--- config.mk ---
export PLATFORM = ihp-sg13g2
export DESIGN_NAME = fetch_redirect_ctrl_flat
export DESIGN_NICKNAME = d
export VERILOG_FILES = /design/src/rtl/fetch_redirect_ctrl_pkg.sv /design/src/rtl/fetch_redirect_ctrl_if.sv /design/src/rtl/fetch_drain_counter.sv /design/src/rtl/fetch_redirect_ctrl.sv /design/src/flat_wrapper.sv
export SDC_FILE = /design/constraint.sdc
export NUM_CORES = 1
export LEC_CHECK = 0
export ABC_AREA = 1
export ABC_CLOCK_PERIOD_IN_PS = 1250
export BUFFER_PORTS_ARGS = -buffer_cell sg13g2_buf_2
export CAP_MARGIN = 25
export CORE_MARGIN = 22
export CORE_UTILIZATION = 34
export DETAILED_ROUTE_END_ITERATION = 10
export HOLD_SLACK_MARGIN = 0.12
export PLACE_DENSITY_LB_ADDON = 0.15
export SLEW_MARGIN = 25
export SYNTH_ARGS = -nofsm -noshare
export SYNTH_HDL_FRONTEND = slang
export SYNTH_SLANG_ARGS = --single-unit
--- constraint.sdc ---
create_clock -name CLK -period 1.25 [get_ports CLK]
set_clock_uncertainty 0.05 [all_clocks]
set_input_delay 0.0625 -clock CLK [delete_from_list [all_inputs] [get_ports CLK]]
set_output_delay 0.0625 -clock CLK [all_outputs]
set_load 0.02 [all_outputs]
--- src/rtl/fetch_redirect_ctrl_pkg.sv ---
// Shared definitions for fetch redirect sequencing, hazard unit and CP0 logic.
package fetch_redirect_ctrl_pkg;

  typedef enum logic [1:0] {
    RUN    = 2'd0,
    HOLD   = 2'd1,
    DRAIN  = 2'd2,
    VECTOR = 2'd3
  } fetch_state_e;

  localparam logic [31:0] EXC_VECTOR_DEFAULT = 32'hBFC00380;

endpackage

--- src/rtl/fetch_redirect_ctrl_if.sv ---
// Control bundle between decode/hazard/trap sources and the fetch stage.
interface fetch_redirect_ctrl_if;
  logic        Hazard_Stall;
  logic        Branch_Req;
  logic [31:0] Branch_Target;
  logic        SYS;
  logic [31:0] SYS_PC;
  logic        STALL_2IF;
  logic        Request_Alt_PC;
  logic [31:0] Alt_PC;
  logic        Flush_ID;
  logic [31:0] EPC_OUT;
  logic        EPC_Valid;
  logic        Busy;

  modport master (
    output Hazard_Stall, Branch_Req, Branch_Target, SYS, SYS_PC,
    input  STALL_2IF, Request_Alt_PC, Alt_PC, Flush_ID, EPC_OUT, EPC_Valid, Busy
  );

  modport slave (
    input  Hazard_Stall, Branch_Req, Branch_Target, SYS, SYS_PC,
    output STALL_2IF, Request_Alt_PC, Alt_PC, Flush_ID, EPC_OUT, EPC_Valid, Busy
  );
endinterface

--- src/rtl/fetch_drain_counter.sv ---
// 4-bit down-counter for multi-cycle fetch stalls; saturates at zero.
module fetch_drain_counter (
  input  logic       CLK,
  input  logic       RESET,
  input  logic       load,
  input  logic [3:0] load_val,
  input  logic       dec,
  output logic [3:0] count,
  output logic       zero
);

  // Load takes precedence over decrement; never decrements below zero.
  always_ff @(posedge CLK or negedge RESET) begin
    if (!RESET)                     count <= 4'd0;
    else if (load)                  count <= load_val;
    else if (dec && count != 4'd0)  count <= count - 4'd1;
  end

  assign zero = (count == 4'd0);

endmodule

--- src/rtl/fetch_redirect_ctrl.sv ---
// Fetch redirect controller: merges branch redirects, hazard stalls and
// syscall trap entry into one per-cycle fetch command.
//
//   state  | meaning
//   RUN    | normal fetch, branches redirect immediately
//   HOLD   | branch arrived during a stall, target parked until stall clears
//   DRAIN  | syscall accepted, fetch frozen while pipeline empties
//   VECTOR | one cycle redirect to the exception vector, EPC published
module fetch_redirect_ctrl
  import fetch_redirect_ctrl_pkg::*;
#(
  parameter int          DRAIN_CYCLES = 3,
  parameter logic [31:0] EXC_VECTOR   = EXC_VECTOR_DEFAULT
) (
  input  logic                  CLK,
  input  logic                  RESET,
  fetch_redirect_ctrl_if.slave  bus
);

  if (DRAIN_CYCLES < 1 || DRAIN_CYCLES > 15) begin : g_bad_drain
    $error("fetch_redirect_ctrl: DRAIN_CYCLES out of range 1..15");
  end

  localparam logic [3:0] DRAIN_LOAD = 4'(DRAIN_CYCLES - 1);

  fetch_state_e state_q, state_d;
  logic [31:0]  pending_q;
  logic [31:0]  epc_q;
  logic         pend_load, pend_clear, epc_load;
  logic         cnt_load, cnt_dec, cnt_zero;
  logic [3:0]   cnt_count;

  fetch_drain_counter u_drain (
    .CLK      (CLK),
    .RESET    (RESET),
    .load     (cnt_load),
    .load_val (DRAIN_LOAD),
    .dec      (cnt_dec),
    .count    (cnt_count),
    .zero     (cnt_zero)
  );

  // State, parked branch target and captured trap PC.
  always_ff @(posedge CLK or negedge RESET) begin
    if (!RESET) begin
      state_q   <= RUN;
      pending_q <= 32'd0;
      epc_q     <= 32'd0;
    end else begin
      state_q <= state_d;
      if (pend_load)       pending_q <= bus.Branch_Target;
      else if (pend_clear) pending_q <= 32'd0;
      if (epc_load)        epc_q <= bus.SYS_PC;
    end
  end

  // Next state and combinational fetch command.
  always_comb begin
    state_d            = state_q;
    pend_load          = 1'b0;
    pend_clear         = 1'b0;
    epc_load           = 1'b0;
    cnt_load           = 1'b0;
    cnt_dec            = 1'b0;
    bus.STALL_2IF      = 1'b0;
    bus.Request_Alt_PC = 1'b0;
    bus.Alt_PC         = 32'd0;
    bus.Flush_ID       = 1'b0;
    bus.EPC_Valid      = 1'b0;
    case (state_q)
      RUN, HOLD: begin
        if (state_q == HOLD) begin
          bus.Alt_PC    = pending_q;
          bus.STALL_2IF = bus.Hazard_Stall;
        end
        if (bus.SYS) begin
          // Trap entry wins; a parked redirect is dropped. The accept cycle
          // is the first stalled cycle, so a 1-cycle drain vectors next.
          bus.STALL_2IF = 1'b1;
          bus.Flush_ID  = 1'b1;
          epc_load      = 1'b1;
          cnt_load      = 1'b1;
          pend_clear    = 1'b1;
          state_d       = (DRAIN_LOAD == 4'd0) ? VECTOR : DRAIN;
        end else if (state_q == HOLD) begin
          if (!bus.Hazard_Stall) begin
            bus.Request_Alt_PC = 1'b1;
            bus.Flush_ID       = 1'b1;
            pend_clear         = 1'b1;
            state_d            = RUN;
          end
        end else if (bus.Branch_Req && !bus.Hazard_Stall) begin
          bus.Request_Alt_PC = 1'b1;
          bus.Alt_PC         = bus.Branch_Target;
          bus.Flush_ID       = 1'b1;
        end else if (bus.Branch_Req) begin
          bus.STALL_2IF = 1'b1;
          pend_load     = 1'b1;
          state_d       = HOLD;
        end else begin
          bus.STALL_2IF = bus.Hazard_Stall;
        end
      end
      DRAIN: begin
        // Leave when this cycle's decrement reaches zero so that the accept
        // cycle plus DRAIN cycles totals exactly DRAIN_CYCLES stalls.
        bus.STALL_2IF = 1'b1;
        bus.Flush_ID  = 1'b1;
        cnt_dec       = 1'b1;
        if (cnt_zero || cnt_count == 4'd1) state_d = VECTOR;
      end
      VECTOR: begin
        bus.Request_Alt_PC = 1'b1;
        bus.Alt_PC         = EXC_VECTOR;
        bus.Flush_ID       = 1'b1;
        bus.EPC_Valid      = 1'b1;
        state_d            = RUN;
      end
      default: state_d = RUN;
    endcase
  end

  assign bus.EPC_OUT = epc_q;
  assign bus.Busy    = (state_q != RUN);

  // Fetch must never be told to stall and redirect at once.
  a_no_stall_and_redirect: assert property (@(posedge CLK) disable iff (!RESET)
    !(bus.Request_Alt_PC && bus.STALL_2IF));

  // EPC is only published on the vector cycle.
  a_epc_valid_in_vector: assert property (@(posedge CLK) disable iff (!RESET)
    bus.EPC_Valid |-> state_q == VECTOR);

endmodule

--- src/flat_wrapper.sv ---
// flat-port wrapper written by rule: the top's interface ports become plain ports
module fetch_redirect_ctrl_flat import fetch_redirect_ctrl_pkg::*;
#(
  parameter int          DRAIN_CYCLES = 3,
  parameter logic [31:0] EXC_VECTOR   = EXC_VECTOR_DEFAULT
)
  (CLK, RESET, bus_Hazard_Stall, bus_Branch_Req, bus_Branch_Target, bus_SYS, bus_SYS_PC, bus_STALL_2IF, bus_Request_Alt_PC, bus_Alt_PC, bus_Flush_ID, bus_EPC_OUT, bus_EPC_Valid, bus_Busy);
  fetch_redirect_ctrl_if bus_i ();
  input  logic CLK;
  input  logic RESET;
  input wire logic [$bits(bus_i.Hazard_Stall)-1:0] bus_Hazard_Stall;
  input wire logic [$bits(bus_i.Branch_Req)-1:0] bus_Branch_Req;
  input wire logic [$bits(bus_i.Branch_Target)-1:0] bus_Branch_Target;
  input wire logic [$bits(bus_i.SYS)-1:0] bus_SYS;
  input wire logic [$bits(bus_i.SYS_PC)-1:0] bus_SYS_PC;
  output wire logic [$bits(bus_i.STALL_2IF)-1:0] bus_STALL_2IF;
  output wire logic [$bits(bus_i.Request_Alt_PC)-1:0] bus_Request_Alt_PC;
  output wire logic [$bits(bus_i.Alt_PC)-1:0] bus_Alt_PC;
  output wire logic [$bits(bus_i.Flush_ID)-1:0] bus_Flush_ID;
  output wire logic [$bits(bus_i.EPC_OUT)-1:0] bus_EPC_OUT;
  output wire logic [$bits(bus_i.EPC_Valid)-1:0] bus_EPC_Valid;
  output wire logic [$bits(bus_i.Busy)-1:0] bus_Busy;
  assign bus_i.Hazard_Stall = bus_Hazard_Stall;
  assign bus_i.Branch_Req = bus_Branch_Req;
  assign bus_i.Branch_Target = bus_Branch_Target;
  assign bus_i.SYS = bus_SYS;
  assign bus_i.SYS_PC = bus_SYS_PC;
  assign bus_STALL_2IF = bus_i.STALL_2IF;
  assign bus_Request_Alt_PC = bus_i.Request_Alt_PC;
  assign bus_Alt_PC = bus_i.Alt_PC;
  assign bus_Flush_ID = bus_i.Flush_ID;
  assign bus_EPC_OUT = bus_i.EPC_OUT;
  assign bus_EPC_Valid = bus_i.EPC_Valid;
  assign bus_Busy = bus_i.Busy;
  fetch_redirect_ctrl #(.DRAIN_CYCLES(DRAIN_CYCLES), .EXC_VECTOR(EXC_VECTOR)) u_core (.CLK(CLK), .RESET(RESET), .bus(bus_i));
endmodule
Yosys cells after proc, flatten, opt, wreduce, memory -nomap -nowiden
Index checks and enable logic that the tools add are counted.
- register bits: 70
- input port bits: 69
- word-level logic and storage cells: 67
- ROM bits: 0
- RAM bits: 0
- output and inout port bits: 69
- bits in latches: 0
- memories: 0
- order comparisons: 0
- equal/unequal tests: 8
- multiplexer cells: 41
- div/mod/pow operators: 0
- reduce and logical (&&, ||, !) cells: 13
- bitwise logic cells: 0
- multipliers: 0
- shifts and indexed selects: 0
- add/subtract/negate cells: 1
- operators by type and width (cell ; number):
    32-bit two-way mux ; 6
    32-bit case mux with 2 select lines ; 1
    1-bit two-way mux ; 22
    2-bit two-way mux ; 6
    4-bit two-way mux ; 2
    4-bit by 3-bit != test with 1-bit output, second input constant ; 2
    1-bit case mux with 2 select lines ; 3
    2-bit case mux with 3 select lines ; 1
    2-bit nonzero test ; 3
    2-bit == test, second input constant ; 2
    4-bit by 1-bit == test with 1-bit output, second input constant ; 1
    4-bit logical NOT ; 1
    4-bit != test, second input constant ; 1
    4-bit AND reduction ; 1
    4-bit nonzero test ; 1
    2-bit OR reduction ; 2
    4-bit by 1-bit subtractor with 4-bit output, second input constant ; 1
    2-bit by 1-bit == test with 1-bit output, second input constant ; 1
    1-bit logical AND ; 2
    2-bit logical NOT ; 1
    2-bit by 1-bit != test with 1-bit output, second input constant ; 1
    1-bit logical NOT ; 1
    1-bit logical OR ; 1

Depth between registers and ports, before layout
Gate-level depths: netlist (run 1).
- word-level depth: 7
- mapped depth: 9
- gate-level depth less buffers: 7

Cells and area by module
Synthesis (run 1) repeated with hierarchy kept, for this count alone.
- cell total of the unflattened synthesis: 392
- area total of the unflattened synthesis: 6455.6 µm²
- modules (own cells, without submodules) (module ; cells an instance ; area each (µm²) ; times used ; seq. area each (µm²)):
    fetch_redirect_ctrl ; 354 ; 5991.1 ; 1 ; 3233.3
    fetch_drain_counter ; 38 ; 464.5 ; 1 ; 196.0

Least setup slack after synthesis (run 1)
No wires, ideal clock.
- path kind: reg2out
- start point: register u_core.state_q[1]
- end point: output bus_Alt_PC[10]
- data required time: 1.138 ns
- setup slack: 0.256 ns
- stages on the path, launching flop included: 9
- path buffers: 3
- data arrival time: 0.881 ns
- cell sequence: dfrbpq_1 -> buf_16 -> inv_8 -> nand2_2 -> nor2_2 -> nand3_1 -> buf_4 -> buf_8 -> o21ai_1
- cells in the longest elaborated chain, start to end: 6
- elaborated cells on any way between the ends: 9
- classes of those cells: eq/ne: 2; mux: 5; reduce/logical: 2
- RTL lines (what ; RTL line ; RTL):
    start, declared ; fetch_redirect_ctrl.sv:26 ; fetch_state_e state_q, state_d;
    start signal, assigned ; fetch_redirect_ctrl.sv:50 ; state_q <= state_d;
    2-bit by 1-bit == test with 1-bit output ; fetch_redirect_ctrl.sv:70, fetch_redirect_ctrl.sv:72, fetch_redirect_ctrl.sv:85 ;
    32-bit two-way mux ; fetch_redirect_ctrl.sv:72 ; if (state_q == HOLD) begin
    32-bit two-way mux ; fetch_redirect_ctrl.sv:92 ; end else if (bus.Branch_Req && !bus.Hazard_Stall) begin
    32-bit two-way mux ; fetch_redirect_ctrl.sv:85 ; end else if (state_q == HOLD) begin
    32-bit two-way mux ; fetch_redirect_ctrl.sv:76 ; if (bus.SYS) begin
    32-bit case mux with 2 select lines (*) ; fetch_redirect_ctrl.sv:70 ; case (state_q)
    end, declared ; flat_wrapper.sv:18 ; output wire logic [$bits(bus_i.Alt_PC)-1:0] bus_Alt_PC;
Mark *: on every way between the ends. The rest lies on a longest branch, timed or not.

Worst setup path in the final report (run 1)
- start point: register u_core.state_q[1]
- end point: output bus_Alt_PC[25]
Same word-level chain as after synthesis.

==> results of run 1 <==
## flip-flops by register name (all words and copies together) (netlist names)
signal / count
u_core.bus.EPC_OUT: 32
u_core.state_q: 2
u_core.pending_q: 32
u_core.u_drain.count: 4
## path summary, 6_finish.rpt
| check | slack, ps | from | end |
|---|---|---|---|
| worst min register to register | 250 | u_core.u_drain.count[3] | u_core.u_drain.count[3] |
| min in group asynchronous | 390 | RESET | u_core.pending_q[30] |
| worst min-delay path | 130 | bus_SYS | u_core.u_drain.count[1] |
| max in group asynchronous | 460 | RESET | u_core.pending_q[24] |
| worst max register to register | 40 | u_core.state_q[1] | u_core.state_q[1] |
| worst max-delay path | -110 | u_core.state_q[1] | bus_Alt_PC[25] |
## worst register-to-register path, delay by kind of cell (launching register included)
family        cells  stage delay [ps]
flops             1              220
simple gates      2              130
buf+inv           5              700
## through the flow
| step | utilization [%] | power [mW] | setup TNS [ps] |
|---|---|---|---|
| floorplan | - | 6.063 | 0 |
| global placement | 42.11 | 7.046 | 0 |
| detailed placement | 42.11 | 7.052 | 0 |
| CTS | 52.29 | 8.989 | -4302 |
| global route | 52.80 | 9.452 | -6073 |
| finish | 52.80 | 8.996 | -2868 |
## layout by cell type, fill, tap and decap left out, drive strengths merged, types with 3 or more instances in the layout
cell type	n
buf	216
inv	84
o21ai	79
dfrbpq	70
dlygate4sd3	69
nand2	68
mux2	32
nor2	9
a21oi	6
nand2b	4
nand3	3
## final cells by class
class | instances | area (um^2)
Multi-Input combinational cell | 202 | 2021
Inverter | 74 | 424.6
Clock buffer | 17 | 391.9
Timing Repair Buffer | 268 | 3065
Clock inverter | 10 | 54.43
Sequential cell | 70 | 3431
Fill cell | 1017 | 8393
## cell families after synthesis
family	Yosys count	share of synthesized area, %
AOI/OAI and AO/OA	85	12.55
buffers and inverters	94	12.11
DFF	70	55.43
muxes	32	9.384
and+or+nand+nor	85	10.53
## metal layers
| layer | up-vias | global-route usage [%] | routed length [um] | share of wire, % |
|---|---|---|---|---|
| Metal1 | 1747 | - | - | - |
| Metal3 | 24 | 9.460 | 5925 | 39 |
| Metal4 | 0 | 0 | 129 | 0.84 |
| Metal2 | 1383 | 17.89 | 9290 | 61 |
| Metal5 | - | 0 | 0 | 0 |
## timing repair
item | 4_1_cts | 5_1_grt
endpoints found under the setup margin | 35 | 68
hold endpoints to repair | 71 | 0
hold buffers | 69 | 0
gates resized for setup | 26 | 15
pin swaps | 9 | 9
cloned | 0 | 0
setup buffers | 16 | 0
## where the power goes
group	switching [mW]	total, mW	internal, mW
combinational	1.56	2.99	1.43
clock	0.620	1.61	0.986
sequential	0.275	4.40	4.13
total	2.46	9.00	6.54
==> flow_summary.yaml, run 1 <==
min_path:
  holdPathStages: 7
  min_path_type: "input port to flop"
floorplanning:
  n_tap_cell: 0
  pin_count: 138
  die_area_um2: 32000
  coreArea_um2: 17780
  rows: 35
  die_w_um: 178.9
  start_util_pct: 34.80
  die_h_um: 178.9
flow_run:
  max_cap_viol_count: 0
worst_setup_path:
  slowest_stage: "dfrbpq_2"
  critPathMaxStageDelay_ps: 210
  path_buf_inv: 4
  r2r_cells: 7
  worstPathRequired_ps: 1140
  crit_path_start_kind: "flop"
  end_kind: "output pin"
  critical_path.top_delay_family: "buffers and inverters"
  cp_cell_sequence: "inv_8 -> nand2_2 -> nor2_2 -> nand3_1 -> buf_4 -> buf_8 -> o21ai_1 -> buf_2"
  path_class: "flop to output pin"
  critPathMaxFanout: 5
  path_depth: 8
  cp.arrival_ps: 1250
routing:
  viasPerCell: 4.920
  wire_per_inst_um: 23.94
  wl_um: 15350
  drtIter0Drc: 90
  firstDrtPassIters: 4
  vias: 3154
  drtAntennaViolNets: 0
  drcViolationCount: 0
sta:
  finalMaxSlewViolations: 0
  max_slew_margin_pct: 90.92
  worst_pin_slew_ps: 227.6
  hold_ws_ps: 134.6
  finalHoldViolCount: 0
  rsz0062_at_grt: "yes"
  drv_fanout: 1
  fin_crit_sh_pct: 109.1
  fin_ws_ps: -113.9
  setup_viol: 34
  finalCriticalPeriod_ps: 1364
  clock.fmax_ghz: 0.7332
run_status:
  status: "finished, violations left"
  violations: "max-fanout violations, negative setup slack"
yosys:
  yosysTopAreaCellShare_pct: 55.43
  synthCells: 366
  synth_most_common_cell: "o21ai_1"
  yosysUniqueCellTypes: 21
  avgSynthCellArea_um2: 16.90
  syn-num-nets: 435
  synth_warnings: 1
  yosysSeqAreaShare_pct: 55.43
  synth-seq-cells: 70
  ys_top_cells_by_count: "o21ai_1, inv_1, dfrbpq_1, nand2_1, mux2_1"
  syn_area_um2: 6187
  synth_area_leaders: "dfrbpq_1, o21ai_1, mux2_1"
  synthFlopType: "dfrbpq_1"
  synth_top_area_cell: "dfrbpq_1"
cts:
  clk_pin_slew_ps: 40
  numCtsBuffers: 17
  cts_tree: "built"
  cts_sinks: 70
  clock_path_buffers: 2
  htree_num_levels: 4
  clk_latency_ps: 330
  ctsRootBufferMaster: "buf_4"
layout:
  final_cells: 641
  syn2layout_area_growth_pct: 51.73
  final_layout_size_suffix_gt1_share_pct: 30.58
  nNetsFinal: 702
  design_area_um2: 9388
  diodes: 0
place:
  port_buffers: 137
  place_area_um2: 7488
  place_ws_ps: 61.14
  dp_hpwl_um: 11710
  placedCellCount: 532
  gp_congestion: 0.5241
power_and_ir_drop:
  worst_ir_drop_vdd_mv: 18.46
  power_density_nw_per_um2: 958.3
  total_leakage_power_nw: 598.7
global_routing:
  antenna_found_initial: 0
  track_usage_pct: 6.580
  grt_overflow_total: 0
  first_global_vias: 3436
  grt_max_degree: 17
  grt_first_pass_wirelength_um: 23050
Power figures use the tool's default switching activity.
==> inputs of run 2 (changes only) <==
--- a/config.mk
+++ b/config.mk
@@ -9,6 +9,8 @@
 export ABC_CLOCK_PERIOD_IN_PS = 1250
 export BUFFER_PORTS_ARGS = -buffer_cell sg13g2_buf_2
 export CAP_MARGIN = 25
+export CELL_PAD_IN_SITES_DETAIL_PLACEMENT = 1
+export CELL_PAD_IN_SITES_GLOBAL_PLACEMENT = 1
 export CORE_MARGIN = 22
 export CORE_UTILIZATION = 34
 export DETAILED_ROUTE_END_ITERATION = 10
==> flow_summary.yaml, run 2 (synthesized netlist as in run 1, its figures left out) <==
sta:
  fin_crit_sh_pct: 113.9
  setup_viol: 34
  finalMaxSlewViolations: 0
  tns_ps: -3556
  drv_fanout: 1
  clock.fmax_ghz: 0.7022
  finalHoldViolCount: 0
  fin_ws_ps: -174.1
  worst_pin_slew_ps: 241.4
  max_slew_margin_pct: 90.37
  hold_ws_ps: 198.7
  finalCriticalPeriod_ps: 1424
  rsz0062_at_grt: "yes"
global_routing:
  antenna_found_initial: 0
  grt_overflow_total: 0
  track_usage_pct: 7.057
  grt_max_degree: 17
  first_global_vias: 3627
  grt_first_pass_wirelength_um: 24850
cts:
  cts_sinks: 70
  clk_latency_ps: 330
  numCtsBuffers: 17
  ctsRootBufferMaster: "buf_4"
  clock_path_buffers: 2
  cts_tree: "built"
  clk_pin_slew_ps: 30
  htree_num_levels: 4
worst_setup_path:
  path_class: "flop to output pin"
  cp_cell_sequence: "buf_4 -> buf_8 -> nor2_2 -> buf_8 -> o21ai_1 -> nand2b_1 -> buf_8"
  crit_path_start_kind: "flop"
  critPathMaxFanout: 8
  slowest_stage: "dfrbpq_2"
  cp.arrival_ps: 1310
  critPathMaxStageDelay_ps: 230
  worstPathRequired_ps: 1140
  end_kind: "output pin"
  path_common_cell: "buf_8"
routing:
  wire_per_inst_um: 25.64
  drtIter0Drc: 58
  metal2_length_um: 9358
  wl_metal4_um: 26
  wl_um: 16210
  drtAntennaViolNets: 0
  firstDrtPassIters: 4
  viasPerCell: 4.927
  drcViolationCount: 0
  vias: 3114
  wl_metal3_um: 6822
place:
  port_buffers: 137
  placedCellCount: 524
  dp_hpwl_um: 12160
  gp_congestion: 0.5400
layout:
  final_common_cell: "buf_2"
  final_cell_mix: "buf_2, inv_1, o21ai_1, dlygate4sd3_1, dfrbpq_1"
  final_layout_size_suffix_gt1_share_pct: 30.70
  diodes: 0
  syn2layout_area_growth_pct: 50.09
  nNetsFinal: 693
  final_cells: 632
floorplanning:
  rows: 35
  coreArea_um2: 17780
  die_h_um: 178.9
  die_area_um2: 32000
  n_tap_cell: 0
  die_w_um: 178.9
  pin_count: 138
  start_util_pct: 34.80
power_and_ir_drop:
  total_leakage_power_nw: 550.0
  power_density_nw_per_um2: 967.1
  worst_ir_drop_vdd_mv: 16.17
  total_power_mw: 8.981
run_status:
  status: "finished, violations left"
  violations: "max-fanout violations, negative setup slack"
flow_run:
  max_cap_viol_count: 0
min_path:
  min_path_type: "input port to flop"
-- run 2: cell count changes in the layout (fill, tap and decap cells not counted), sizes merged --
cell / previous run / this run
buf: 216 / 206
dlygate4sd3: 69 / 70
-- run 2: critical path: cells and delay by family, from the launching register on --
kind / cells / cell delay (ps)
AND/OR/NAND/NOR: 2 / 210
buffers and inverters: 4 / 400
AO/OA/AOI/OAI: 1 / 150
flip-flops: 1 / 230
-- run 2: worst paths after layout --
path / start / to / slack (ps) / cells after the start
max: u_core.state_q[1] / bus_Flush_ID / -170 / 7
min: bus_SYS / u_core.u_drain.count[0] / 200 / 8
max reg2reg: u_core.state_q[1] / u_core.bus.EPC_OUT[22] / 70 / 6
min reg2reg: u_core.pending_q[25] / u_core.pending_q[25] / 250 / 2
max in group asynchronous: RESET / u_core.pending_q[23] / 450 / 4
min in group asynchronous: RESET / u_core.bus.EPC_OUT[17] / 280 / 2
-- run 2: report_power, final --
| part | internal (mW) | switching [mW] |
|---|---|---|
| clock | 0.987 | 0.633 |
| sequential | 4.13 | 0.279 |
| combinational | 1.38 | 1.57 |
| total | 6.50 | 2.49 |
-- run 2: per-stage QoR --
step	setup slack, ps	area, um^2	utilization, %
global placement	105.4	7435	41.82
global route	-231.4	9286	52.22
finish	-174.1	9286	52.22
detailed placement	23.70	7435	41.82
CTS	-134.2	9208	51.79
floorplan	256.5	6187	-
-- run 2: timing repair --
action	CTS	global route
resized for setup	20	11
pin swaps	8	12
setup buffers	11	3
setup endpoints to repair	34	59
hold buffers	69	1
hold endpoints to repair	84	1
-- run 2: routing by layer --
metal	up-vias	part of all wire [%]	track usage, %
Metal3	6	42	10.75
Metal1	1729	-	-
Metal4	0	0.16	0
Metal5	-	0	0
Metal2	1379	58	18.40
-- run 2: area by class of cell --
class / count / area [um^2]
fillers: 1199 / 8495
flip-flops and latches: 70 / 3431
repair buffers: 259 / 2970
multi-input cells: 202 / 2018
inverters: 74 / 420.9
clock buffers: 17 / 391.9
clock inverters: 10 / 54.43
==> inputs of run 3 (changes only) <==
--- a/config.mk
+++ b/config.mk
@@ -8,7 +8,6 @@
 export ABC_AREA = 1
 export ABC_CLOCK_PERIOD_IN_PS = 1250
 export BUFFER_PORTS_ARGS = -buffer_cell sg13g2_buf_2
-export CAP_MARGIN = 25
 export CELL_PAD_IN_SITES_DETAIL_PLACEMENT = 1
 export CELL_PAD_IN_SITES_GLOBAL_PLACEMENT = 1
 export CORE_MARGIN = 22
@@ -16,6 +15,7 @@
 export DETAILED_ROUTE_END_ITERATION = 10
 export HOLD_SLACK_MARGIN = 0.12
 export PLACE_DENSITY_LB_ADDON = 0.15
+export RECOVER_POWER = 25
 export SLEW_MARGIN = 25
 export SYNTH_ARGS = -nofsm -noshare
 export SYNTH_HDL_FRONTEND = slang
==> flow_summary.yaml, run 3 (synthesized netlist as in run 1, its figures left out) <==
routing:
  firstDrtPassIters: 4
  drcViolationCount: 0
  viasPerCell: 4.927
  wire_per_inst_um: 25.65
  wl_um: 16210
  drtIter0Drc: 64
  vias: 3114
  drtAntennaViolNets: 0
global_routing:
  first_global_vias: 3627
  track_usage_pct: 7.057
  grt_overflow_total: 0
  grt_max_degree: 17
  antenna_found_initial: 0
  grt_first_pass_wirelength_um: 24850
floorplanning:
  start_util_pct: 34.80
  coreArea_um2: 17780
  die_w_um: 178.9
  die_area_um2: 32000
  rows: 35
  n_tap_cell: 0
  pin_count: 138
  die_h_um: 178.9
power_and_ir_drop:
  power_density_nw_per_um2: 967.1
  total_power_mw: 8.973
  total_leakage_power_nw: 550.5
  worst_ir_drop_vdd_mv: 16.18
worst_setup_path:
  cp.arrival_ps: 1300
  ff2ff_setup_slack_ps: 70
  end_kind: "output pin"
  critPathMaxFanout: 8
  path_class: "flop to output pin"
  crit_path_start_kind: "flop"
  worstPathRequired_ps: 1140
  r2r_cells: 6
  critPathLaunch: "u_core.state_q[1]"
  r2r_start: "u_core.state_q[1]"
  rr_endpoint: "u_core.bus.EPC_OUT[22]"
sta:
  rsz0062_at_grt: "yes"
  finalCriticalPeriod_ps: 1417
  tns_ps: -3537
  hold_ws_ps: 199.0
  fin_ws_ps: -166.9
  finalHoldViolCount: 0
  max_slew_margin_pct: 90.37
  finalMaxSlewViolations: 0
  setup_viol: 34
  drv_fanout: 1
  fin_crit_sh_pct: 113.3
  worst_pin_slew_ps: 241.6
  clock.fmax_ghz: 0.7058
layout:
  nNetsFinal: 693
  final_layout_size_suffix_gt1_share_pct: 30.06
  syn2layout_area_growth_pct: 49.97
  diodes: 0
  final_common_cell: "buf_2"
  final_cell_mix: "buf_2, inv_1, o21ai_1, dlygate4sd3_1, dfrbpq_1"
  post-route-util_pct: 52.18
flow_run:
  max_cap_viol_count: 0
cts:
  htree_num_levels: 4
  cts_tree: "built"
  clock_path_buffers: 2
  clk_pin_slew_ps: 30
  cts_sinks: 70
  numCtsBuffers: 17
  ctsRootBufferMaster: "buf_4"
  clk_latency_ps: 330
run_status:
  status: "finished, violations left"
  violations: "max-fanout violations, negative setup slack"
min_path:
  min_path_type: "input port to flop"
  hold_path_end: "u_core.u_drain.count[0]"
  holdPathStages: 8
  hp-start: "bus_SYS"
place:
  gp_congestion: 0.5400
  dp_hpwl_um: 12160
  place_ws_ps: 23.70
  port_buffers: 137
[run 3: cell types whose count changed in the layout (fill, tap and decap cells not counted)]
| cell | before | now |
|---|---|---|
| buf_2 | 150 | 146 |
| buf_1 | 25 | 29 |
[run 3: worst max path at each step]
stage	to	slack, ps	cells past startpoint
floorplan	bus_Alt_PC[10]	260	8
global placement	bus_Alt_PC[27]	110	8
detailed placement	bus_Alt_PC[29]	20	8
CTS	bus_Alt_PC[16]	-130	8
global route	bus_Flush_ID	-230	7
finish	bus_Flush_ID	-170	7
[run 3: stage by stage]
| stage | std cells | instance area [um^2] |
|---|---|---|
| after floorplan | 366 | 6187 |
| after global placement | 524 | 7435 |
| after detailed placement | 524 | 7435 |
| after CTS | 631 | 9208 |
| after global routing | 632 | 9279 |
| final | 632 | 9279 |
[run 3: cell type report]
class | instances | area, um^2
clock inverter | 10 | 54.43
sequential | 70 | 3431
fill | 1199 | 8502
clock buffer | 17 | 391.9
timing repair buffer | 259 | 2963
inverter | 74 | 420.9
multi-input combinational | 202 | 2018
[run 3: timing repair]
action / CTS / global route
pin swaps: 8 / 12
gates resized for setup: 20 / 11
hold buffers: 69 / 1
setup buffers: 11 / 3
endpoints found under the setup margin: 34 / 59
hold endpoints to repair: 84 / 1
[run 3: worst max-delay path, cell delays in order (launching register included)]
cell and delay [ps]:
dfrbpq_2 230, buf_4 110, buf_8 70, nor2_2 50, buf_8 100, o21ai_1 150, nand2b_1 150, buf_8 120
[run 3: power by group]
group          switching [mW]  total, mW  internal (mW)
Combinational            1.57       2.95           1.38
Sequential              0.281       4.41           4.13
Clock                   0.630       1.62          0.987
[run 3: routing by layer]
layer,wire (um),GRT usage (%),vias to the layer above
Metal4,62,0,0
Metal3,6822,10.75,8
Metal5,0,0,-
Metal1,-,-,1729
Metal2,9324,18.40,1377
